--- src/rtl/cpu_ctrl.sv ---
// Instruction register and sequencing FSM for a small load/store-less CPU datapath.
// Control outputs are Moore outputs held in flops; each one reflects the current state and IR.
module cpu_ctrl (
    input  logic        clk,
    input  logic        reset,
    input  logic        s,
    input  logic        load,
    input  logic [15:0] in,
    output logic        w,
    output logic [1:0]  vsel,
    output logic [2:0]  writenum,
    output logic [2:0]  readnum,
    output logic        write,
    output logic        loada,
    output logic        loadb,
    output logic        loadc,
    output logic        loads,
    output logic [1:0]  shift,
    output logic [1:0]  ALUop,
    output logic        asel,
    output logic        bsel,
    output logic [15:0] sximm5,
    output logic [15:0] sximm8
);

    typedef enum logic [2:0] {
        S_WAIT   = 3'd0,
        S_DECODE = 3'd1,
        S_GET_A  = 3'd2,
        S_GET_B  = 3'd3,
        S_ALU    = 3'd4,
        S_WR_REG = 3'd5,
        S_WR_IMM = 3'd6
    } state_t;

    typedef struct packed {
        logic       w;
        logic [1:0] vsel;
        logic [2:0] writenum;
        logic [2:0] readnum;
        logic       write;
        logic       loada;
        logic       loadb;
        logic       loadc;
        logic       loads;
        logic [1:0] shift;
        logic [1:0] alu_op;
        logic       asel;
        logic       bsel;
    } ctrl_t;

    state_t      state_q, state_d;
    logic [15:0] ir_q, ir_d;
    ctrl_t       ctrl_q, ctrl_d;

    // Control word for a given state and instruction; anything not named stays zero.
    function automatic ctrl_t decode_ctrl(input state_t st, input logic [15:0] ir);
        ctrl_t      c;
        logic [2:0] opcode;
        logic [1:0] op;
        logic       is_alu;
        logic       is_cmp;
        opcode = ir[15:13];
        op     = ir[12:11];
        is_alu = (opcode == 3'b101);
        is_cmp = is_alu && (op == 2'b01);
        c      = '0;
        case (st)
            S_WAIT:   c.w = 1'b1;
            S_DECODE: c = '0;
            S_GET_A: begin
                c.readnum = ir[10:8];
                c.loada   = 1'b1;
            end
            S_GET_B: begin
                c.readnum = ir[2:0];
                c.loadb   = 1'b1;
            end
            S_ALU: begin
                c.shift  = ir[4:3];
                c.bsel   = 1'b1;
                c.alu_op = is_alu ? op : 2'b00;
                c.asel   = is_alu && (op != 2'b11);
                c.loads  = is_cmp;
                c.loadc  = !is_cmp;
            end
            S_WR_REG: begin
                c.vsel     = 2'b11;
                c.writenum = ir[7:5];
                c.write    = 1'b1;
            end
            S_WR_IMM: begin
                c.vsel     = 2'b01;
                c.writenum = ir[10:8];
                c.write    = 1'b1;
            end
            default: c = '0;
        endcase
        return c;
    endfunction

    // Next-state, IR capture and next control word.
    always_comb begin
        state_d = state_q;
        ir_d    = ir_q;
        if ((state_q == S_WAIT) && load) begin
            ir_d = in;
        end else begin
            ir_d = ir_q;
        end
        case (state_q)
            S_WAIT:   state_d = s ? S_DECODE : S_WAIT;
            S_DECODE: begin
                if ((ir_q[15:13] == 3'b110) && (ir_q[12:11] == 2'b10)) begin
                    state_d = S_WR_IMM;
                end else if (((ir_q[15:13] == 3'b110) && (ir_q[12:11] == 2'b00)) ||
                             ((ir_q[15:13] == 3'b101) && (ir_q[12:11] == 2'b11))) begin
                    state_d = S_GET_B;
                end else if (ir_q[15:13] == 3'b101) begin
                    state_d = S_GET_A;
                end else begin
                    state_d = S_WAIT;
                end
            end
            S_GET_A:  state_d = S_GET_B;
            S_GET_B:  state_d = S_ALU;
            S_ALU:    state_d = ((ir_q[15:13] == 3'b101) && (ir_q[12:11] == 2'b01)) ? S_WAIT : S_WR_REG;
            S_WR_REG: state_d = S_WAIT;
            S_WR_IMM: state_d = S_WAIT;
            default:  state_d = S_WAIT;
        endcase
        ctrl_d = decode_ctrl(state_d, ir_d);
    end

    // State, IR and registered control outputs; reset aborts any instruction in flight.
    always_ff @(posedge clk) begin
        if (reset) begin
            state_q <= S_WAIT;
            ir_q    <= 16'h0000;
            ctrl_q  <= decode_ctrl(S_WAIT, 16'h0000);
        end else begin
            state_q <= state_d;
            ir_q    <= ir_d;
            ctrl_q  <= ctrl_d;
        end
    end

    assign w        = ctrl_q.w;
    assign vsel     = ctrl_q.vsel;
    assign writenum = ctrl_q.writenum;
    assign readnum  = ctrl_q.readnum;
    assign write    = ctrl_q.write;
    assign loada    = ctrl_q.loada;
    assign loadb    = ctrl_q.loadb;
    assign loadc    = ctrl_q.loadc;
    assign loads    = ctrl_q.loads;
    assign shift    = ctrl_q.shift;
    assign ALUop    = ctrl_q.alu_op;
    assign asel     = ctrl_q.asel;
    assign bsel     = ctrl_q.bsel;
    assign sximm5   = {{11{ir_q[4]}}, ir_q[4:0]};
    assign sximm8   = {{8{ir_q[7]}}, ir_q[7:0]};

endmodule

--- config.mk ---
export PLATFORM = asap7
export DESIGN_NAME = cpu_ctrl
export DESIGN_NICKNAME = d
export VERILOG_FILES = /design/src/rtl/cpu_ctrl.sv
export SDC_FILE = /design/constraint.sdc
export NUM_CORES = 1
export LEC_CHECK = 0
export BUFFER_PORTS_ARGS = -buffer_cell BUFx2_ASAP7_75t_R
export CORE_ASPECT_RATIO = 0.9
export CORE_MARGIN = 1
export CORE_UTILIZATION = 51
export CORNER = BC
export DETAILED_ROUTE_END_ITERATION = 7
export HOLD_SLACK_MARGIN = 6.0
export PLACE_DENSITY_LB_ADDON = 0.25
export REMOVE_ABC_BUFFERS = 1
export SYNTH_ARGS = -nofsm -noshare
export SYNTH_HDL_FRONTEND = slang
export SYNTH_SLANG_ARGS = --single-unit
--- constraint.sdc ---
# times in ps, capacitances in fF
create_clock -name clk -period 200 [get_ports clk]
set_input_delay 10 -clock clk [delete_from_list [all_inputs] [get_ports clk]]
set_output_delay 10 -clock clk [all_outputs]
set_load 0.5 [all_outputs]
==> impl_metrics.yaml, run 1 <==
logic_synthesis:
  share_of_the_synthesized_area_in_compound_gates_ao_oa_aoi_oai: 0.170
  post_synth.cell_area_avg_um2: 0.120
  seq_area_frac_synth: 0.428
  synthSimpleGateAreaFrac: 0.217
  synth_cell_type_count: 28
  mappedNetlistArea_um2: 26.6
  ys_seq_elements: 39
  main_combinational_cell_family_by_area_after_synthesis: "simple AND/OR/NAND/NOR gates"
  syn_inst: 222
  synth_xor_xnor_area_share: 0
  post_synth_fa_ha_maj_area_fraction: 0
  synth_warnings: 1
timing:
  layout_setup_ws_ps: 15.5
  finalCriticalPeriod_ps: 185
  timing_worst_slew_pin_value_ps: 75.1
  maxSlewHeadroom: 0.765
  final_hold_viol_count: 0
  fin_skew_ps: 2.93
  rsz0062_at_grt: "false"
  setup_viol_count_final: 0
  final_min_period_over_clock_period: 0.923
  final_max_slew_viol_count: 0
  max_clock_freq_mhz: 5420
  finalHoldWorstSlack_ps: 7.30
power_and_ir_drop:
  irDropWorstVdd_v: 0.00398
  combinationalPowerShare: 0.172
  power.switching_fraction: 0.249
  power_switching_mw: 0.146
  leakage_nw: 20.4
  seqPwrFrac: 0.531
  cell_internal_pwr_mw: 0.439
  powerDensity_nw_per_um2: 17900
  clock_group_share_of_total_power: 0.297
global_route:
  globalRoutem3Util: 0.135
  globalRoute.busiestLayer: "M2"
  m2_layer_usage_reported_by_global_route: 0.146
  gr-usage-all-layers: 0.0713
  grt_overflow: 0
  grt_first_pass_wirelength_um: 761
  grt_pass1_vias: 1869
  grt_start_max_net_pins: 15
  grtUsagem4: 0.0417
floorplan:
  die_height_um: 8.85
  coreArea_um2: 51.0
  die_area_um2: 85.0
  chipWidth_um: 9.61
  i_o_pin_cnt: 72
  initial_core_utilization: 0.521
  floorplan.rows: 25
min_path:
  min_to: "write"
  hold_path_origin: "reset"
  min_path_type: "in2reg"
  hold_path_depth: 4
route:
  postRouteWirelength_um: 469
  route.detailed.drc: 0
  m4RoutedLength_um: 61
  antenna_violating_nets_post_route: 0
  m2_length_um: 176
  wl_per_cell_um: 1.40
  first_pass_iters: 2
  vias_per_cell: 5.57
  detail_route.iter0.violations: 10
  dr_total_vias: 1861
  wl_m3_um: 204
clocking:
  cts_made_buffers: 5
  cts.repair_timing.setup_buffer_count: 0
  cts.hold.buffers_added: 14
  clk_root_buffer_cell: "BUFx2"
  number_of_clock_sinks: 39
  cts.htree.levels: 2
  cts_tree: "built"
  ctsLongestPathBuffers: 2
  clk_latency_ps: 38
  post_cts_resized: 0
  clk_pin_slew_ps: 26
outcome:
  status: "finished clean"
worst_setup_path:
  worst_path_arrival_time_ps: 215
  rrSetupSlack_ps: 15
  crit_fanout: 6
  cp.required_ps: 231
  r2r-end: "readnum[0]"
  critical_path.reg2reg.startpoint: "state_q[0]"
  critical_path_class: "reg2reg"
  cp-start-kind: "flip-flop"
  critical_path.endpoint_type: "flip-flop"
  rr_worst_depth: 5
place:
  finalWeightedCongestion: 0.507
  hpwl_um: 375
  port-buffer-count: 71
  dp_slack_ps: 15.1
  dp.cells: 312
job:
  drv_cap: 0
finish:
  design.final.nets: 303
  share_of_layout_cells_above_drive_strength_1: 0.496
  diodes: 0
  flow.area_growth_from_synthesis_pct: 22.9
  layout.cells.non_filler: 334
==> critical path: stages, from the launching register on <==
cell and delay, ps:
DFFHQNx1 48, INVx1 21, AND5x1 31, AO221x2 22
AND4x2 33, AO32x1 21
==> logic make-up (layout without fill, tap and decap cells) <==
group | count (synthesis) | count (layout)
simple gates | 63 | 63
buf+inv | 83 | 145
flops | 39 | 39
compound gates | 37 | 37
==> cells in the mapped netlist <==
| library cell | count | area, um2 |
|---|---|---|
| AOI221x1 | 1 | 0.204 |
| AO22x1 | 3 | 0.394 |
| INVx1 | 44 | 1.92 |
| AND2x4 | 1 | 0.146 |
| AOI211x1 | 1 | 0.175 |
| BUFx3 | 1 | 0.0875 |
| DFFHQNx1 | 39 | 11.4 |
| AO32x1 | 1 | 0.117 |
| AOI21x1 | 3 | 0.350 |
| AO31x2 | 3 | 0.700 |
| AO221x2 | 1 | 0.160 |
| OAI21x1 | 1 | 0.117 |
| AND3x1 | 6 | 0.525 |
| AO21x1 | 12 | 1.05 |
| AND5x1 | 1 | 0.117 |
| AND4x2 | 3 | 0.350 |
| OA21x2 | 4 | 0.408 |
| OA211x2 | 6 | 0.700 |
| OR3x1 | 5 | 0.437 |
| NOR2x1 | 12 | 1.05 |
| AND4x1 | 4 | 0.408 |
| BUFx2 | 36 | 2.62 |
| AO221x1 | 1 | 0.146 |
| OR2x2 | 1 | 0.0875 |
| OR4x1 | 1 | 0.102 |
| BUFx6f | 2 | 0.292 |
| AND2x2 | 21 | 1.84 |
| NAND2x1 | 8 | 0.700 |
==> worst max path at each step <==
stage	startpoint	end	slack, ps	depth (start not counted)
3_3_place_gp	state_q[0]	readnum[0]	17	5
5_1_grt	state_q[0]	loads	10	5
6_report	state_q[0]	readnum[0]	15	5
4_1_cts	state_q[0]	readnum[0]	16	5
2_1_floorplan	state_q[2]	readnum[1]	-2	5
3_5_place_dp	state_q[0]	readnum[0]	15	5
==> layer usage <==
metal	share of wire	up-vias
M2	0.38	896
M7	0	-
M4	0.13	42
M5	0.055	0
M1	-	792
M3	0.43	131
M6	0	0
==> metrics by stage <==
stage / power [mW] / TNS, ps / utilization / area, um2
3_5_place_dp: 0.417 / 0 / 0.606 / 30.9
3_3_place_gp: 0.416 / 0 / 0.606 / 30.9
4_1_cts: 0.587 / 0 / 0.640 / 32.7
6_report: 0.584 / 0 / 0.640 / 32.7
2_1_floorplan: 0.378 / -1.71 / - / 23.6
5_1_grt: 0.599 / 0 / 0.640 / 32.7
==> final cells by class <==
cell class              instances  area [um2]
fillers                       290        18.4
flip-flops and latches         39        11.4
multi-input cells             100        10.3
repair buffers                 93        6.90
inverters                      44        1.92
well taps                      50        1.46
clock buffers                   8       0.744
==> layout by cell type (no fill, tap or decap) <==
cell      Yosys  layout
AOI221x1      1       1
NAND2x1       8       8
AOI21x1       3       3
AO221x1       1       1
INVx1        44      44
AOI211x1      1       1
AND2x2       21      21
NOR2x1       12      12
AND4x1        4       4
BUFx3         1       8
AO31x2        3       3
AO221x2       1       1
AND5x1        1       1
OA211x2       6       6
OA21x2        4       4
AO21x1       12      12
AO22x1        3       3
AO32x1        1       1
AND3x1        6       6
BUFx2        36      92
OAI21x1       1       1
AND2x4        1       1
AND4x2        3       3
DFFHQNx1     39      39
BUFx12        0       1
OR2x2         1       1
OR4x1         1       1
OR3x1         5       5
==> power groups by stage <==
stage / registers, mW / clock network [mW] / logic, mW
finish: 0.310 / 0.174 / 0.100
global placement: 0.322 / 0 / 0.0941
floorplan: 0.322 / 0 / 0.0560
global route: 0.311 / 0.183 / 0.106
CTS: 0.310 / 0.175 / 0.101
detailed placement: 0.322 / 0 / 0.0946
==> state kept, by name, summed over array words and instances (netlist names) <==
register,cells
ir_q,16
state_q,3
vsel,2
loads,1
writenum,3
shift,2
w,1
loadc,1
loadb,1
loada,1
readnum,3
write,1
asel,1
bsel,1
ALUop,2
Power figures use the tool's default switching activity.
==> run 2: changes to the inputs <==
- GPL_ROUTABILITY_DRIVEN: not set -> 0
- clock period: 200 -> 210 ps (I/O delays scaled with it)
==> run 2 against run 1 <==
Effect of this change: cell count fell by 0.60%; routed wire length rose by 1.5%; worst setup slack got worse by 5.0 ps; first-iteration DRC count rose to 5.3 times the previous value; clock skew rose by 0.20 ps; total power fell by 7.6%; register-to-register slack got worse by 5 ps; largest cell class unchanged; largest power group unchanged.
==> impl_metrics.yaml, run 2 (synthesis gave the netlist of run 1 again) <==
finish:
  number_of_flip_flops_under_the_largest_register_name: 16
  design.final.nets: 301
  share_of_layout_cells_above_drive_strength_1: 0.493
  mostFrequentLayoutCells: "BUFx2 (92), INVx1 (44), DFFHQNx1 (39)"
  layout.cells.non_filler: 332
  flow.area_growth_from_synthesis_pct: 21.9
  post_layout_utilization_of_the_core: 0.635
  final_cell_area_um2: 32.4
  diodes: 0
  final_common_cell: "BUFx2"
  register_with_the_most_flip_flops: "ir_q"
worst_setup_path:
  critical_path.reg2reg.startpoint: "state_q[1]"
  critical_path.endpoint_type: "flip-flop"
  cp.required_ps: 241
  cp-start-kind: "flip-flop"
  crit_path_start: "state_q[1]"
  crit_fanout: 9
  critical_path_class: "reg2reg"
  rrSetupSlack_ps: 11
  worst_path_arrival_time_ps: 231
global_route:
  grt_start_max_net_pins: 15
  grt_first_pass_wirelength_um: 767
  grt_pass1_vias: 1808
  grt_overflow: 0
  gr-usage-all-layers: 0.0719
power_and_ir_drop:
  cell_internal_pwr_mw: 0.401
  seqPwrFrac: 0.548
  power.switching_fraction: 0.257
  combinationalPowerShare: 0.175
  power_switching_mw: 0.139
  fin_total_pwr_mw: 0.540
  irDropWorstVdd_v: 0.00421
  leakage_nw: 20.0
  clock_group_share_of_total_power: 0.278
  powerDensity_nw_per_um2: 16700
timing:
  timing_worst_slew_pin_value_ps: 53.0
  finalCriticalPeriod_ps: 199
  rsz0062_at_grt: "false"
  setup_viol_count_final: 0
  setup_tns_after_final_layout_ps: 0
  fin_skew_ps: 3.14
  final_max_slew_viol_count: 0
  final_min_period_over_clock_period: 0.950
  maxSlewHeadroom: 0.834
  max_clock_freq_mhz: 5010
  final_hold_viol_count: 0
route:
  dr_total_vias: 1895
  detail_route.iter0.violations: 53
  antenna_violating_nets_post_route: 0
  vias_per_cell: 5.71
  postRouteWirelength_um: 476
  first_pass_iters: 2
  wl_per_cell_um: 1.43
  route.detailed.drc: 0
clocking:
  clk_latency_ps: 39
  cts.hold.buffers_added: 15
  cts.htree.levels: 2
  clk_root_buffer_cell: "BUFx2"
  post_cts_resized: 0
  ctsLongestPathBuffers: 2
  number_of_clock_sinks: 39
  cts.repair_timing.setup_buffer_count: 0
  cts_tree: "built"
  clk_pin_slew_ps: 25
  cts_made_buffers: 5
place:
  dp.cells: 309
  placed_cell_area_um2: 30.6
  port-buffer-count: 71
  hpwl_um: 376
job:
  drv_cap: 0
floorplan:
  coreArea_um2: 51.0
  i_o_pin_cnt: 72
  die_area_um2: 85.0
  initial_core_utilization: 0.521
  chipWidth_um: 9.61
  die_height_um: 8.85
  floorplan.rows: 25
outcome:
  status: "finished clean"
min_path:
  hold_path_origin: "in[0]"
  min_path_type: "in2reg"
run 2: cell count changes in the layout (fill, tap and decap cells not counted), sizes merged:
cell	before	now
BUF	101	99
run 2: layout make-up:
type	instances	area [um2]
repair buffers	91	6.71
fillers	287	18.6
well taps	50	1.46
multi-input cells	100	10.3
clock buffers	8	0.671
inverters	44	1.92
flip-flops and latches	39	11.4
run 2: critical path, cell delays in order (launching register included):
cell      delay (ps)
DFFHQNx1          54
INVx1             23
OR4x1             50
AO21x1            29
OR3x1             26
NOR2x1             8
run 2: metal layers:
| layer | GRT usage | routed length, um | vias up |
|---|---|---|---|
| M1 | - | - | 788 |
| M2 | 0.155 | 183 | 951 |
| M3 | 0.132 | 214 | 113 |
| M4 | 0.0397 | 54 | 43 |
| M5 | 0.0270 | 24 | 0 |
| M6 | 0 | 0 | 0 |
| M7 | 0 | 0 | - |
run 2: final timing paths:
kind / depth (start not counted) / end
setup / recovery: 5 / loads
hold / removal: 4 / ir_q[0]
setup reg to reg: 5 / loads
hold reg to reg: 2 / ir_q[3]
run 2: power groups by stage:
stage | logic, mW | clock network, mW | registers, mW
after floorplan | 0.0534 | 0 | 0.306
after global placement | 0.0875 | 0 | 0.307
after detailed placement | 0.0883 | 0 | 0.307
after CTS | 0.0949 | 0.151 | 0.296
after global routing | 0.0992 | 0.158 | 0.296
final | 0.0943 | 0.150 | 0.296
run 2: through the flow:
stage / hold slack (ps) / setup slack [ps]
final: 7.77 / 10.5
after global routing: 6.87 / 3.13
after CTS: 7.90 / 11.7
after detailed placement: 34.3 / 10.3
after global placement: 34.1 / 16.3
after floorplan: 5.23 / 8.29
